File: src/rtl/max_pulse_sched_pkg.sv
`default_nettype none
// ============================================================================
//  Package  : max_pulse_sched_pkg
//  Purpose  : Shared types and helpers for the two-channel max/pulse
//             scheduler: FSM state codes, channel ids and the round-robin
//             grant decision.
//  Revision : 1.0  initial release
// ============================================================================
package max_pulse_sched_pkg;

  // STAR encoding; code 2'd3 is unused and recovered to IDLE by the FSM.
  typedef enum logic [1:0] {
    ST_IDLE  = 2'd0,
    ST_ACK   = 2'd1,
    ST_PULSE = 2'd2
  } state_e;

  typedef enum logic {
    CH_A = 1'b0,
    CH_B = 1'b1
  } chan_e;

  // Round-robin pick. `last` is the channel served most recently; on a
  // simultaneous request the other channel wins. Only meaningful when at
  // least one request is present.
  function automatic chan_e rr_pick(input logic req_a,
                                    input logic req_b,
                                    input chan_e last);
    chan_e pick;
    if (req_a && req_b) begin
      pick = (last == CH_A) ? CH_B : CH_A;
    end else if (req_b) begin
      pick = CH_B;
    end else begin
      pick = CH_A;
    end
    return pick;
  endfunction

endpackage
`default_nettype wire

File: src/rtl/max_unit.sv
`default_nettype none
// ============================================================================
//  Module   : max_unit
//  Purpose  : Combinational unsigned maximum of two N-bit operands.
//             Ties return x.
//  Revision : 1.0  initial release
//  Ports    : x   in  N  operand x
//             y   in  N  operand y
//             max out N  (x < y) ? y : x
// ============================================================================
module max_unit #(
  parameter int unsigned N = 8
) (
  input  logic [N-1:0] x,
  input  logic [N-1:0] y,
  output logic [N-1:0] max
);

  localparam logic [N:0] ONE_W = {{N{1'b0}}, 1'b1};

  logic carry;
  logic borrow;

  // x - y computed as x + ~y + 1 on N+1 bits; the carry out is 1 when
  // x >= y, so its inverse is the borrow that flags x < y.
  assign carry  = |(({1'b0, x} + {1'b0, ~y} + ONE_W) >> N);
  assign borrow = ~carry;
  assign max    = borrow ? y : x;

endmodule
`default_nettype wire

File: src/rtl/max_pulse_sched.sv
`default_nettype none
// ============================================================================
//  Module   : max_pulse_sched
//  Purpose  : Two-channel round-robin scheduler sharing one unsigned max
//             comparator and one pulse output. A granted channel's
//             max(x,y) is latched and then `out` is driven high for exactly
//             that many clock periods.
//  Revision : 1.0  initial release
//  Ports    : clock   in   1  system clock, posedge active
//             reset_  in   1  asynchronous active-low reset
//             dav_a_  in   1  channel A data valid, active-low
//             rfd_a   out  1  channel A ready-for-data
//             xa, ya  in   N  channel A operands
//             dav_b_  in   1  channel B data valid, active-low
//             rfd_b   out  1  channel B ready-for-data
//             xb, yb  in   N  channel B operands
//             out     out  1  pulse output
//             chan    out  1  owner of current/last transaction (0=A, 1=B)
// ============================================================================
module max_pulse_sched
  import max_pulse_sched_pkg::*;
#(
  parameter int unsigned N = 8
) (
  input  logic         clock,
  input  logic         reset_,
  input  logic         dav_a_,
  output logic         rfd_a,
  input  logic [N-1:0] xa,
  input  logic [N-1:0] ya,
  input  logic         dav_b_,
  output logic         rfd_b,
  input  logic [N-1:0] xb,
  input  logic [N-1:0] yb,
  output logic         out,
  output logic         chan
);

  localparam logic [N-1:0] ONE_N = {{(N-1){1'b0}}, 1'b1};

  state_e       star_q;
  logic [N-1:0] count_q;
  logic         rfd_a_q;
  logic         rfd_b_q;
  logic         out_q;
  chan_e        chan_q;
  chan_e        ptr_q;

  logic         req_a;
  logic         req_b;
  chan_e        gnt;
  logic [N-1:0] op_x;
  logic [N-1:0] op_y;
  logic [N-1:0] max_val;
  logic         own_dav_n;

  assign req_a = ~dav_a_;
  assign req_b = ~dav_b_;
  assign gnt   = rr_pick(req_a, req_b, ptr_q);

  // Operand mux ahead of the single comparator so COUNT is loaded in the
  // same edge that issues the grant.
  assign op_x = (gnt == CH_B) ? xb : xa;
  assign op_y = (gnt == CH_B) ? yb : ya;

  max_unit #(.N(N)) u_max (
    .x   (op_x),
    .y   (op_y),
    .max (max_val)
  );

  // Data-valid of whichever channel currently owns the transaction.
  assign own_dav_n = (chan_q == CH_B) ? dav_b_ : dav_a_;

  always_ff @(posedge clock or negedge reset_) begin
    if (!reset_) begin
      star_q  <= ST_IDLE;
      count_q <= '0;
      rfd_a_q <= 1'b1;
      rfd_b_q <= 1'b1;
      out_q   <= 1'b0;
      chan_q  <= CH_A;
      ptr_q   <= CH_A;
    end else begin
      case (star_q)
        ST_IDLE: begin
          rfd_a_q <= 1'b1;
          rfd_b_q <= 1'b1;
          out_q   <= 1'b0;
          if (req_a || req_b) begin
            count_q <= max_val;
            chan_q  <= gnt;
            ptr_q   <= gnt;
            if (gnt == CH_A) begin
              rfd_a_q <= 1'b0;
            end else begin
              rfd_b_q <= 1'b0;
            end
            star_q <= ST_ACK;
          end
        end

        ST_ACK: begin
          // Producer must drop its valid before anything is emitted.
          if (own_dav_n) begin
            if (count_q == '0) begin
              if (chan_q == CH_A) begin
                rfd_a_q <= 1'b1;
              end else begin
                rfd_b_q <= 1'b1;
              end
              star_q <= ST_IDLE;
            end else begin
              out_q  <= 1'b1;
              star_q <= ST_PULSE;
            end
          end
        end

        ST_PULSE: begin
          count_q <= count_q - ONE_N;
          // <= rather than == keeps a corrupted zero from wrapping.
          if (count_q <= ONE_N) begin
            out_q <= 1'b0;
            if (chan_q == CH_A) begin
              rfd_a_q <= 1'b1;
            end else begin
              rfd_b_q <= 1'b1;
            end
            star_q <= ST_IDLE;
          end
        end

        default: begin
          // Unused state code: drop to a clean idle on the next edge.
          out_q   <= 1'b0;
          rfd_a_q <= 1'b1;
          rfd_b_q <= 1'b1;
          star_q  <= ST_IDLE;
        end
      endcase
    end
  end

  assign rfd_a = rfd_a_q;
  assign rfd_b = rfd_b_q;
  assign out   = out_q;
  assign chan  = chan_q;

endmodule
`default_nettype wire

File: config.mk
export PLATFORM = ihp-sg13g2
export DESIGN_NAME = max_pulse_sched
export DESIGN_NICKNAME = d
export VERILOG_FILES = /design/src/rtl/max_pulse_sched_pkg.sv /design/src/rtl/max_unit.sv /design/src/rtl/max_pulse_sched.sv
export SDC_FILE = /design/constraint.sdc
export NUM_CORES = 1
export LEC_CHECK = 0
export BUFFER_PORTS_ARGS = -buffer_cell sg13g2_buf_2
export CAP_MARGIN = 20
export CORE_MARGIN = 20
export CORE_UTILIZATION = 25
export CTS_BUF_LIST = sg13g2_buf_4 sg13g2_buf_8
export DETAILED_ROUTE_END_ITERATION = 8
export PLACE_DENSITY = 0.5
export SLEW_MARGIN = 30
export SYNTH_ARGS = -nofsm -noshare
export SYNTH_HDL_FRONTEND = slang
export SYNTH_SLANG_ARGS = --single-unit
export TNS_END_PERCENT = 1
File: constraint.sdc
create_clock -name clock -period 1.24 [get_ports clock]
set_input_delay 0.124 -clock clock [delete_from_list [all_inputs] [get_ports clock]]
set_output_delay 0.124 -clock clock [all_outputs]
set_load 0.02 [all_outputs]
==> Implementation_results.wiki, run 1 <==
{| class="wikitable"
! Metric !! Value
|-
| Largest cells by area after synthesis || dfrbpq_1, mux4_1, o21ai_1
|-
| Part of the total power dissipated in combinational logic || 45.4%
|-
| Vias in the first global route || 1564
|-
| First-pass GRT wire length || 8.85 mm
|-
| Critical Path Source Type || register
|-
| Die ar. || 18600 um^2
|-
| DIE HEIGHT || 136 um
|-
| Most common cell on crit path || a21o_1
|-
| Switching share of power || 32.4%
|-
| Core Box Area || 8710 um^2
|-
| Worst hold path class || primary input to async pin
|-
| Remaining global-route overflow || 0
|-
| Run status || complete, but fails checks
|-
| Data arrival time of the critical path || 1.43 ns
|-
| P_leak || 360 nW
|-
| Final setup viols || 7
|-
| Critical path data required time || 1.31 ns
|-
| Residual DRC count || 0
|-
| Number of slew-limit violations in the final report || 0
|-
| Initial antenna violation count || 0
|-
| CTS H-tree depth || 1
|-
| Post-synthesis sequential area ratio || 29.5%
|-
| Maximum clock path buffer count || 2
|-
| Count of TritonRoute iterations in the first routing pass || 4
|-
| Number of max-fanout violations in the final report || 0
|-
| Syn Inst Count || 173
|-
| Crit end category || register
|-
| Total half-perimeter wirelength after legalization and detailed placement || 4.74 mm
|-
| Cts bufs inserted || 3
|-
| Cell area after synthesis || 2330 um^2
|-
| Fraction of post-synthesis cell area in the top cell type by area || 29.5%
|-
| CP max stage delay || 0.19 ns
|-
| Avg Vias per Cell || 5.46
|-
| Pin count of the biggest net entering global routing || 9
|-
| Number of top-level pins || 40
|-
| Count of different cell masters after synthesis || 22
|-
| Average instance area after synthesis || 13.4 um^2
|-
| Post-Place Cells || 257
|-
| Clock-pin slew reported for the worst setup and hold paths after clock tree synthesis || 0.05 ns
|-
| Violated checks || negative setup slack
|-
| Maximum resistive drop on vdd || 3.29 mV
|-
| Max-capacitance violation count || 0
|-
| Gr usage total || 4.20%
|-
| Clock sink count || 14
|-
| Mapped Nets || 209
|-
| Maximum fanout along the worst path || 4
|-
| Worst Skew || 0.000462 ns
|-
| Fin nets || 301
|-
| Transition time at the pin with the least slew margin || 0.210 ns
|-
| Setup repair after global routing missed its margin || yes
|-
| Proportion of power drawn by the clock network || 8.5%
|-
| Commonest cells after routing, fill and taps aside || buf_2, buf_1, inv_1
|-
| Total number of vias || 1442
|-
| Number of tap cells added at floorplan || 0
|-
| Number of diodes || 0
|-
| Later-pin clock latency in the skew report || 0.18 ns
|-
| Final TNS setup || -0.727 ns
|-
| Setup WS post-layout || -0.121 ns
|-
| Effective utilization at floorplan || 26.7%
|-
| Buffers & Inverters on Critical Path || 2
|-
| Global placement routability congestion || 0.531
|-
| Largest delay share family, worst path || compound AO/OA/AOI/OAI gates
|-
| DR WL/cell || 20.6 um
|-
| Post-synth top area cell || dfrbpq_1
|-
| Highest-delay cell along the critical path || dfrbpq_2
|-
| Final Hold Viols || 0
|-
| Sequential group share of total power || 46.1%
|-
| Synth warnings || 1
|-
| Cells along the critical path || nor2b_2 > nor2_2 > buf_2 > mux2_1 > a21o_1 > a21o_1 > buf_2 > mux4_1 > a21o_1
|-
| Number of synthesized register bits || 14
|-
| Power density cells || 724 nW/um^2
|-
| Period minus WS final || 1.36 ns
|-
| Internal power || 1.50 mW
|-
| CTS root buffer || buf_4
|-
| Die Span X || 136 um
|-
| Quantity of I/O buffers inserted on ports || 39
|-
| Switching power summed over all nets || 0.720 mW
|-
| CTS tree || done
|-
| Cell Count, Final, Fillers Out || 264
|-
| Overall power consumption || 2.22 mW
|-
| Relative area change from synthesis to final layout || 32.1%
|-
| Final Cycle Share || 110%
|-
| Upper clock frequency limit || 735 MHz
|-
| Share of post-route cells with drive strength above 1 || 19.3%
|-
| Worst slew margin || 91.6%
|-
| Total wire length after detailed routing || 5.43 mm
|-
| Initial DRC count || 50
|-
| Antenna violation net count after detailed routing || 0
|-
| Setup CP Type || register to register
|-
| Row Count || 24
|}
==> power groups by stage <==
| stage | logic (mW) | registers, mW | clock network, mW |
|---|---|---|---|
| after CTS | 1.02 | 1.03 | 0.196 |
| after global routing | 1.13 | 1.05 | 0.214 |
| after floorplan | 0.662 | 1.04 | 0 |
| final | 1.01 | 1.03 | 0.188 |
| after detailed placement | 1.00 | 1.04 | 0 |
| after global placement | 1.00 | 1.04 | 0 |
==> state kept, by name, summed over array words and instances, names as in the netlist <==
signal	flops
star_q	2
out	1
rfd_b	1
ptr_q	1
rfd_a	1
count_q	8
==> kinds of logic (layout without fill, tap and decap cells) <==
group / after synthesis / in the layout / share of synthesized area [%]
simple gates: 66 / 66 / 24.9
compound gates: 55 / 55 / 24.8
buf+inv: 30 / 121 / 8.58
flops: 14 / 14 / 29.5
mux: 8 / 8 / 12.2
==> per-layer routing <==
metal / GRT usage (%) / up-vias / routed length, um
Metal5: 0 / - / 0
Metal1: - / 807 / -
Metal2: 10.8 / 620 / 3090
Metal3: 6.52 / 15 / 2290
Metal4: 0 / 0 / 51
==> path summary, 6_finish.rpt <==
check / start / end / slack (ns) / cells after the start
worst max-delay path: ptr_q / count_q[3] / -0.12 / 9
worst min-delay path: reset_ / ptr_q / 0.19 / 1
worst max register to register: ptr_q / count_q[3] / -0.12 / 9
worst min register to register: out / out / 0.29 / 2
max in group asynchronous: reset_ / count_q[2] / 0.77 / 2
min in group clock: dav_a_ / ptr_q / 0.19 / 3
==> repair_timing <==
| action | 4_1_cts | 5_1_grt |
|---|---|---|
| hold buffers | 0 | 0 |
| pin swaps | 1 | 1 |
| endpoints found under the setup margin | 7 | 7 |
| cloned | 0 | 0 |
| setup buffers | 3 | 0 |
| gates resized for setup | 1 | 0 |
==> through the flow <==
step                      cell area, um^2  utilization (%)  hold slack [ns]  setup WS, ns
after floorplan                      2330                -            0.208       -0.0665
after global placement               2990             34.4            0.276        -0.120
after detailed placement             2990             34.4            0.279        -0.126
after CTS                            3070             35.3            0.183        -0.133
after global routing                 3070             35.3            0.187        -0.214
final                                3070             35.3            0.191        -0.121
==> Yosys cell counts <==
| cell type | count |
|---|---|
| dfrbpq_1 | 14 |
| or4_1 | 1 |
| nor2b_1 | 8 |
| nand2_1 | 12 |
| a21oi_1 | 16 |
| and2_1 | 3 |
| nor2_2 | 1 |
| nor3_1 | 5 |
| buf_8 | 2 |
| nand4_1 | 1 |
| nand2b_1 | 16 |
| a21o_1 | 9 |
| nor4_1 | 3 |
| mux4_1 | 7 |
| nand3b_1 | 2 |
| o21ai_1 | 19 |
| a221oi_1 | 7 |
| mux2_1 | 1 |
| nor2b_2 | 1 |
| nor2_1 | 13 |
| a22oi_1 | 4 |
| inv_1 | 28 |
==> final cells by class <==
cell class              count  area, um^2
multi-input cells         129        1440
clock buffers               3        43.5
flip-flops and latches     14         688
inverters                  28         152
repair buffers             89         742
fillers                   611        5640
clock inverters             1        5.44
Power figures use the tool's default switching activity.
==> inputs of run 2 (changes only) <==
==> constraint.sdc (replaced) <==
create_clock -name clock -period 1.25 [get_ports clock]
set_input_delay 0.125 -clock clock [delete_from_list [all_inputs] [get_ports clock]]
set_output_delay 0.125 -clock clock [all_outputs]
set_load 0.02 [all_outputs]
==> run 2 against run 1 <==
  * The run still ends with negative setup slack unresolved
  * Final cell count rose by 0.38%
  * Combinational power about the same
  * Clock-buffer cell count stayed put
  * Core utilization is 0.083 points higher
  * Clock power hardly changed
  * First-iteration DRC count grew 10%
  * Register-to-register slack better by 0.03 ns
  * Clock skew grew 0.0046 ns
  * Largest cell class unchanged
  * Highest routed layer unchanged
==> Implementation_results.wiki, run 2 (same netlist as run 1, synthesis figures left out) <==
{| class="wikitable"
! Metric !! Value
|-
| Share of post-route cells with drive strength above 1 || 19.2% (was 19.3%)
|-
| Remaining global-route overflow || 0 (unchanged)
|-
| Cts bufs inserted || 3 (unchanged)
|-
| Worst hold path class || primary input to async pin (unchanged)
|-
| Area post-placement || 2980 um^2 (was 2990 um^2)
|-
| DR WL/cell || 20.8 um (was 20.6 um)
|-
| CTS tree || done (unchanged)
|-
| Highest-delay cell along the critical path || dfrbpq_2 (unchanged)
|-
| Top reg by flops || count_q (unchanged)
|-
| DIE HEIGHT || 136 um (unchanged)
|-
| Gr usage total || 4.25% (was 4.20%)
|-
| Crit end category || register (unchanged)
|-
| Largest delay share family, worst path || compound AO/OA/AOI/OAI gates (unchanged)
|-
| Total half-perimeter wirelength after legalization and detailed placement || 4.73 mm (was 4.74 mm)
|-
| Final setup viols || 7 (unchanged)
|-
| Violated checks || negative setup slack (unchanged)
|-
| Most frequent standard cell in the layout excluding fill and tap cells || buf_1
|-
| Number of top-level pins || 40 (unchanged)
|-
| Core Box Area || 8710 um^2 (unchanged)
|-
| Worst Skew || 0.00502 ns (was 0.000462 ns)
|-
| Total wire length after detailed routing || 5.51 mm (was 5.43 mm)
|-
| Initial antenna violation count || 0 (unchanged)
|-
| Internal power || 1.49 mW (was 1.50 mW)
|-
| Destination of the worst register-to-register timing path || count_q[0] (was count_q[3])
|-
| Number of slew-limit violations in the final report || 0 (unchanged)
|-
| Buffers & Inverters on Critical Path || 2 (unchanged)
|-
| Maximum clock path buffer count || 2 (unchanged)
|-
| Residual DRC count || 0 (unchanged)
|-
| FF-to-FF path depth || 9 (unchanged)
|-
| Minimum setup slack after placement || -0.128 ns (was -0.126 ns)
|-
| Antenna violation net count after detailed routing || 0 (unchanged)
|-
| Worst reg2reg path startpoint || ptr_q (unchanged)
|-
| Vias in the first global route || 1539 (was 1564)
|-
| Row Count || 24 (unchanged)
|-
| Fin nets || 302 (was 301)
|-
| Later-pin clock latency in the skew report || 0.18 ns (about the same)
|-
| Post-Place Cells || 256 (was 257)
|-
| Setup WS post-layout || -0.0911 ns (was -0.121 ns)
|-
| Clock sink count || 14 (unchanged)
|-
| Upper clock frequency limit || 746 MHz (was 735 MHz)
|-
| Die ar. || 18600 um^2 (unchanged)
|-
| Die Span X || 136 um (unchanged)
|-
| CP max stage delay || 0.19 ns (about the same)
|-
| Switching power summed over all nets || 0.726 mW (was 0.720 mW)
|-
| P_leak || 361 nW (was 360 nW)
|-
| Utilization after layout || 35.4% (was 35.3%)
|-
| CTS root buffer || buf_4 (unchanged)
|-
| Worst slew margin || 91.6% (about the same)
|-
| Maximum resistive drop on vdd || 4.66 mV (was 3.29 mV)
|-
| Most common cell on crit path || a21o_1 (unchanged)
|-
| Global placement routability congestion || 0.533 (was 0.531)
|-
| Max-capacitance violation count || 0 (unchanged)
|-
| Number of max-fanout violations in the final report || 0 (unchanged)
|-
| Count of TritonRoute iterations in the first routing pass || 4 (unchanged)
|-
| Number of diodes || 0 (unchanged)
|-
| Run status || complete, but fails checks (unchanged)
|-
| Final Cycle Share || 107% (was 110%)
|-
| Pin count of the biggest net entering global routing || 9 (unchanged)
|-
| Proportion of power drawn by the clock network || 8.6% (was 8.5%)
|-
| Initial DRC count || 55 (was 50)
|-
| Part of the total power dissipated in combinational logic || 45.4% (about the same)
|-
| CTS H-tree depth || 1 (unchanged)
|-
| Critical Path Source Type || register (unchanged)
|-
| Effective utilization at floorplan || 26.7% (unchanged)
|-
| Largest registers in the final layout || count_q x8, star_q x2 (unchanged)
|-
| Relative area change from synthesis to final layout || 32.4% (was 32.1%)
|-
| Critical path data required time || 1.32 ns (was 1.31 ns)
|-
| Period minus WS final || 1.34 ns (was 1.36 ns)
|-
| Sequential group share of total power || 46.0% (was 46.1%)
|-
| Total number of vias || 1462 (was 1442)
|-
| Number of tap cells added at floorplan || 0 (unchanged)
|-
| Quantity of I/O buffers inserted on ports || 39 (unchanged)
|-
| Maximum fanout along the worst path || 4 (unchanged)
|-
| Layout Cell Area excl Fill || 3080 um^2 (was 3070 um^2)
|-
| Flip-flop count of the largest register, all copies and words added || 8 (unchanged)
|-
| First-pass GRT wire length || 8.91 mm (was 8.85 mm)
|-
| Cells along the critical path || nor2b_2 > nor2_2 > buf_2 > mux2_1 > a21o_1 > a21o_1 > buf_2 > mux4_1 > a21o_1 (unchanged)
|-
| Power density cells || 721 nW/um^2 (was 724 nW/um^2)
|-
| Setup slack of the worst register-to-register path || -0.09 ns (was -0.12 ns)
|-
| Commonest cells after routing, fill and taps aside || buf_1, buf_2, inv_1 (was buf_2, buf_1, inv_1)
|-
| Clock-pin slew reported for the worst setup and hold paths after clock tree synthesis || 0.05 ns (about the same)
|-
| Hold Slack || 0.194 ns (was 0.191 ns)
|-
| Transition time at the pin with the least slew margin || 0.212 ns (was 0.210 ns)
|-
| Final Hold Viols || 0 (unchanged)
|-
| Setup CP Type || register to register (unchanged)
|-
| Cell Count, Final, Fillers Out || 265 (was 264)
|-
| Avg Vias per Cell || 5.52 (was 5.46)
|-
| Data arrival time of the critical path || 1.41 ns (was 1.43 ns)
|-
| Setup repair after global routing missed its margin || yes (unchanged)
|-
| Switching share of power || 32.7% (was 32.4%)
|}
[run 2: cell types whose count changed in the layout (fill, tap and decap cells not counted), sizes merged]
cell,before,now
buf,92,93
[run 2: power groups by stage]
| stage | clock network (mW) | registers, mW | logic [mW] |
|---|---|---|---|
| floorplan | 0 | 1.03 | 0.656 |
| global placement | 0 | 1.03 | 0.990 |
| detailed placement | 0 | 1.03 | 0.993 |
| CTS | 0.197 | 1.02 | 1.02 |
| global route | 0.207 | 1.05 | 1.13 |
| finish | 0.190 | 1.02 | 1.01 |
[run 2: worst reg2reg max path, delay by kind of cell (launching register included)]
| family | cells | stage delay (ns) |
|---|---|---|
| AO/OA/AOI/OAI | 3 | 0.35 |
| multiplexers | 2 | 0.29 |
| buffers and inverters | 2 | 0.21 |
| flip-flops | 1 | 0.19 |
| AND/OR/NAND/NOR | 2 | 0.19 |
[run 2: repair_timing]
action / 4_1_cts / 5_1_grt
endpoints found under the setup margin: 7 / 7
setup buffers: 5 / 0
hold endpoints to repair: 0 / 0
hold buffers: 0 / 0
gates resized for setup: 1 / 0
pin swaps: 2 / 1
[run 2: how the worst max path moves through the flow]
stage | startpoint | to | slack, ns | depth (start not counted)
floorplan | ptr_q | count_q[2] | -0.06 | 8
global placement | ptr_q | count_q[0] | -0.11 | 9
detailed placement | ptr_q | count_q[0] | -0.13 | 9
CTS | ptr_q | count_q[1] | -0.11 | 9
global route | ptr_q | count_q[5] | -0.18 | 9
finish | ptr_q | count_q[0] | -0.09 | 9
[run 2: final cells by class]
| cell class | instances | area, um^2 |
|---|---|---|
| clock inverter | 1 | 5.44 |
| clock buffer | 3 | 43.5 |
| sequential | 14 | 688 |
| inverter | 28 | 152 |
| timing repair buffer | 90 | 749 |
| multi-input combinational | 129 | 1440 |
| fill | 603 | 5630 |
[run 2: per-layer routing]
layer / vias to the layer above / GRT usage, % / wire [um]
Metal2: 636 / 11.0 / 3050
Metal4: 0 / 0 / 95
Metal5: - / 0 / 0
Metal3: 13 / 6.50 / 2360
Metal1: 813 / - / -
[run 2: stage by stage]
step / TNS [ns] / power, mW
after detailed placement: -0.776 / 2.02
after global routing: -1.21 / 2.38
after global placement: -0.655 / 2.02
final: -0.547 / 2.22
after CTS: -0.663 / 2.24
after floorplan: -0.183 / 1.69
==> inputs of run 3 (changes only) <==
--- a/config.mk
+++ b/config.mk
@@ -5,6 +5,7 @@
 export SDC_FILE = /design/constraint.sdc
 export NUM_CORES = 1
 export LEC_CHECK = 0
+export ABC_AREA = 1
 export BUFFER_PORTS_ARGS = -buffer_cell sg13g2_buf_2
 export CAP_MARGIN = 20
 export CORE_MARGIN = 20
@@ -12,6 +13,7 @@
 export CTS_BUF_LIST = sg13g2_buf_4 sg13g2_buf_8
 export DETAILED_ROUTE_END_ITERATION = 8
 export PLACE_DENSITY = 0.5
+export SKIP_LAST_GASP = 1
 export SLEW_MARGIN = 30
 export SYNTH_ARGS = -nofsm -noshare
 export SYNTH_HDL_FRONTEND = slang
==> run 3 against run 2 <==
  * The flow still finishes with violations (negative setup slack)
  * Highest routed layer unchanged
  * Sequential share of layout area decreased by 0.36 points
  * Wire length decreased by 5.1%
  * Critical path depth increased by 4
  * Register-to-register slack got worse by 0.06 ns
  * Sequential cell count unchanged
  * Combinational power decreased by 79%
  * Clock skew decreased by 0.0039 ns
  * Die area decreased by 0.99%
  * Final cell count increased by 14%
==> Implementation_results.wiki, run 3 <==
{| class="wikitable"
! Metric !! Value
|-
| Maximum resistive drop on vdd || 2.90 mV (was 4.66 mV)
|-
| Residual DRC count || 0 (unchanged)
|-
| Cell Count, Final, Fillers Out || 302 (was 265)
|-
| Cts bufs inserted || 3 (unchanged)
|-
| Clock-pin slew reported for the worst setup and hold paths after clock tree synthesis || 0.05 ns (about the same)
|-
| Number of synthesized register bits || 14 (unchanged)
|-
| Pin count of the biggest net entering global routing || 9 (unchanged)
|-
| WL Metal2 || 2.63 mm (was 3.05 mm)
|-
| CP max stage delay || 0.19 ns (about the same)
|-
| Top reg by flops || count_q (unchanged)
|-
| Commonest cells after routing, fill and taps aside || buf_1, buf_2, nand2_1 (was buf_1, buf_2, inv_1)
|-
| Initial DRC count || 39 (was 55)
|-
| Layout Cell Area excl Fill || 3130 um^2 (was 3080 um^2)
|-
| Period minus WS final || 1.40 ns (was 1.34 ns)
|-
| Critical path data required time || 1.31 ns (was 1.32 ns)
|-
| Final Cycle Share || 112% (was 107%)
|-
| Worst hold path class || primary input to async pin (unchanged)
|-
| Post-synthesis sequential area ratio || 29.9% (was 29.5%)
|-
| Clock sink count || 14 (unchanged)
|-
| Post-synth top area cell || dfrbpq_1 (unchanged)
|-
| Violated checks || negative setup slack (unchanged)
|-
| Fraction of post-synthesis cell area in the top cell type by area || 29.9% (was 29.5%)
|-
| Max-capacitance violation count || 0 (unchanged)
|-
| Setup WS post-layout || -0.148 ns (was -0.0911 ns)
|-
| Worst path depth || 13 (was 9)
|-
| Critical Path Source Type || register (unchanged)
|-
| Share of post-route cells with drive strength above 1 || 24.2% (was 19.2%)
|-
| CTS tree || done (unchanged)
|-
| DR WL/cell || 17.3 um (was 20.8 um)
|-
| Buffers & Inverters on Critical Path || 3 (was 2)
|-
| Total number of vias || 1480 (was 1462)
|-
| Largest delay share family, worst path || simple AND/OR/NAND/NOR gates (was compound AO/OA/AOI/OAI gates)
|-
| Transition time at the pin with the least slew margin || 0.271 ns (was 0.212 ns)
|-
| Final setup viols || 11 (was 7)
|-
| Vias in the first global route || 1541 (was 1539)
|-
| Number of slew-limit violations in the final report || 0 (unchanged)
|-
| Most common cell on crit path || nand2_2 (was a21o_1)
|-
| Area post-placement || 3030 um^2 (was 2980 um^2)
|-
| Later-pin clock latency in the skew report || 0.18 ns (about the same)
|-
| Setup crit start || ptr_q (unchanged)
|-
| Flip-flop count of the largest register, all copies and words added || 8 (unchanged)
|-
| Synth cell count leaders || nand2_1, inv_1, nand3_1 (was inv_1, o21ai_1, a21oi_1, nand2b_1, dfrbpq_1)
|-
| Worst Skew || 0.00113 ns (was 0.00502 ns)
|-
| Highest-delay cell along the critical path || dfrbpq_2 (unchanged)
|-
| P_leak || 354 nW (was 361 nW)
|-
| Destination of the worst register-to-register timing path || count_q[2] (was count_q[0])
|-
| Avg Vias per Cell || 4.90 (was 5.52)
|-
| Relative area change from synthesis to final layout || 36.5% (was 32.4%)
|-
| Initial antenna violation count || 0 (unchanged)
|-
| Crit end category || register (unchanged)
|-
| Total wire length after detailed routing || 5.22 mm (was 5.51 mm)
|-
| Cell area after synthesis || 2290 um^2 (was 2330 um^2)
|-
| Primary FF master, synth || dfrbpq_1 (unchanged)
|-
| Setup repair after global routing missed its margin || yes (unchanged)
|-
| Core Box Area || 8670 um^2 (was 8710 um^2)
|-
| Fin nets || 339 (was 302)
|-
| Cells along the critical path || nand2_2 > nand2_2 > buf_8 > buf_1 > o21ai_1 > inv_1 > a22oi_1 > nand2_2 > nand2_2 > nand2_2 > nand2_1 > nand3_1 > a21oi_1 (was nor2b_2 > nor2_2 > buf_2 > mux2_1 > a21o_1 > a21o_1 > buf_2 > mux4_1 > a21o_1)
|-
| Power density cells || 310 nW/um^2 (was 721 nW/um^2)
|-
| Row Count || 24 (unchanged)
|-
| Mapped Nets || 240 (was 209)
|-
| CTS root buffer || buf_4 (unchanged)
|-
| Metal2 Track Usage GR || 9.08% (was 11.0%)
|-
| Largest registers in the final layout || count_q x8, star_q x2 (unchanged)
|-
| Syn Inst Count || 204 (was 173)
|-
| Count of different cell masters after synthesis || 23 (was 22)
|-
| Maximum clock path buffer count || 2 (unchanged)
|-
| Count of TritonRoute iterations in the first routing pass || 4 (unchanged)
|-
| CTS H-tree depth || 1 (unchanged)
|-
| Antenna violation net count after detailed routing || 0 (unchanged)
|-
| Run status || complete, but fails checks (unchanged)
|-
| Final TNS setup || -1.09 ns (was -0.547 ns)
|-
| Number of tap cells added at floorplan || 0 (unchanged)
|-
| Remaining global-route overflow || 0 (unchanged)
|-
| Average instance area after synthesis || 11.2 um^2 (was 13.4 um^2)
|-
| Most frequent cell after synthesis || nand2_1 (was inv_1)
|-
| Global route hottest layer || Metal2 (unchanged)
|-
| Detailed-routed wire length on Metal3 || 2.57 mm (was 2.36 mm)
|-
| Number of max-fanout violations in the final report || 0 (unchanged)
|-
| Global placement routability congestion || 0.524 (was 0.533)
|-
| Final Hold Viols || 0 (unchanged)
|-
| Upper clock frequency limit || 715 MHz (was 746 MHz)
|-
| Maximum fanout along the worst path || 8 (was 4)
|-
| Synth warnings || 1 (unchanged)
|-
| Die ar. || 18400 um^2 (was 18600 um^2)
|-
| Capturing instance or port of the critical path || count_q[2] (was count_q[0])
|-
| Minimum setup slack after placement || -0.182 ns (was -0.128 ns)
|-
| Die Span X || 136 um (about the same)
|-
| Worst slew margin || 89.2% (was 91.6%)
|-
| Most frequent standard cell in the layout excluding fill and tap cells || buf_1 (unchanged)
|-
| First-pass GRT wire length || 8.48 mm (was 8.91 mm)
|-
| Setup slack of the worst register-to-register path || -0.15 ns (was -0.09 ns)
|-
| Effective utilization at floorplan || 26.5% (was 26.7%)
|-
| Quantity of I/O buffers inserted on ports || 39 (unchanged)
|-
| Worst reg2reg path startpoint || ptr_q (unchanged)
|-
| Largest cells by area after synthesis || dfrbpq_1, nand2_1, nand3_1 (was dfrbpq_1, mux4_1, o21ai_1)
|-
| Total half-perimeter wirelength after legalization and detailed placement || 4.46 mm (was 4.73 mm)
|-
| Global routing Metal3 resource utilization || 7.23% (was 6.50%)
|-
| FF-to-FF path depth || 13 (was 9)
|-
| Number of diodes || 0 (unchanged)
|-
| Post-Place Cells || 295 (was 256)
|-
| Number of top-level pins || 40 (unchanged)
|-
| Post-CTS Hold Buffers || 0 (unchanged)
|-
| Fraction of Metal4 tracks used by global routing || 0% (unchanged)
|-
| DIE HEIGHT || 136 um (about the same)
|-
| Routed wire length on Metal4 || 23 um (was 95 um)
|-
| Setup CP Type || register to register (unchanged)
|-
| Data arrival time of the critical path || 1.45 ns (was 1.41 ns)
|-
| Gr usage total || 4.03% (was 4.25%)
|}
-- run 3: changes by cell type after synthesis, sizes merged, moves of 3 or more --
cell | previous run | this run
nand2 | 12 | 54
nand3 | 0 | 26
a21o | 9 | 0
nor2b | 9 | 1
a21oi | 16 | 9
a221oi | 7 | 0
mux4 | 7 | 0
nor2 | 14 | 21
and2 | 3 | 0
inv | 28 | 31
nor4 | 3 | 0
-- run 3: metrics by stage --
step / hold WS, ns / utilization (%) / power, mW
2_1_floorplan: 0.222 / - / 0.680
3_3_place_gp: 0.292 / 34.9 / 0.780
3_5_place_dp: 0.291 / 34.9 / 0.780
4_1_cts: 0.194 / 35.5 / 0.967
5_1_grt: 0.195 / 36.1 / 1.01
6_report: 0.189 / 36.1 / 0.969
-- run 3: final cells by class --
class                   count  area [um^2]
multi-input cells         156         1380
clock buffers               3         43.5
clock inverters             1         5.44
flip-flops and latches     14          688
repair buffers             97          840
fillers                   611         5540
inverters                  31          176
-- run 3: how the worst min path moves through the flow --
| stage | to | slack, ns |
|---|---|---|
| after detailed placement | out | 0.29 |
| after global placement | out | 0.29 |
| after CTS | star_q[1] | 0.19 |
| after floorplan | count_q[0] | 0.22 |
| after global routing | star_q[1] | 0.20 |
| final | rfd_b | 0.19 |
-- run 3: cells by family (layout without fill, tap and decap cells) --
group	after synthesis	count (layout)	synth area share (%)
buffers and inverters	34	132	11.3
and+or+nand+nor	121	121	43.8
DFF	14	14	29.9
xor gates and xnor gates	2	2	1.27
muxes	1	1	0.791
AOI/OAI and AO/OA	32	32	13.0
-- run 3: worst register-to-register path: stages (launching register included) --
cell	delay [ns]
dfrbpq_2	0.19
nand2_2	0.05
nand2_2	0.08
buf_8	0.10
buf_1	0.08
o21ai_1	0.14
inv_1	0.06
a22oi_1	0.11
nand2_2	0.07
nand2_2	0.05
nand2_2	0.10
nand2_1	0.06
nand3_1	0.09
a21oi_1	0.09
-- run 3: timing repair --
action | in CTS | in global routing
setup buffers | 0 | 3
setup endpoints to repair | 11 | 12
gates resized for setup | 0 | 10
pin swaps | 0 | 5
-- run 3: metal layers --
layer | vias up | share of wire (%)
Metal1 | 863 | -
Metal2 | 613 | 50
Metal3 | 4 | 49
Metal4 | 0 | 0.44
Metal5 | - | 0
-- run 3: power by group --
part	total [mW]	internal [mW]	switching (mW)
logic	0.217	0.113	0.105
registers	0.562	0.562	0
clock network	0.190	0.0912	0.0980
total	0.969	0.766	0.203
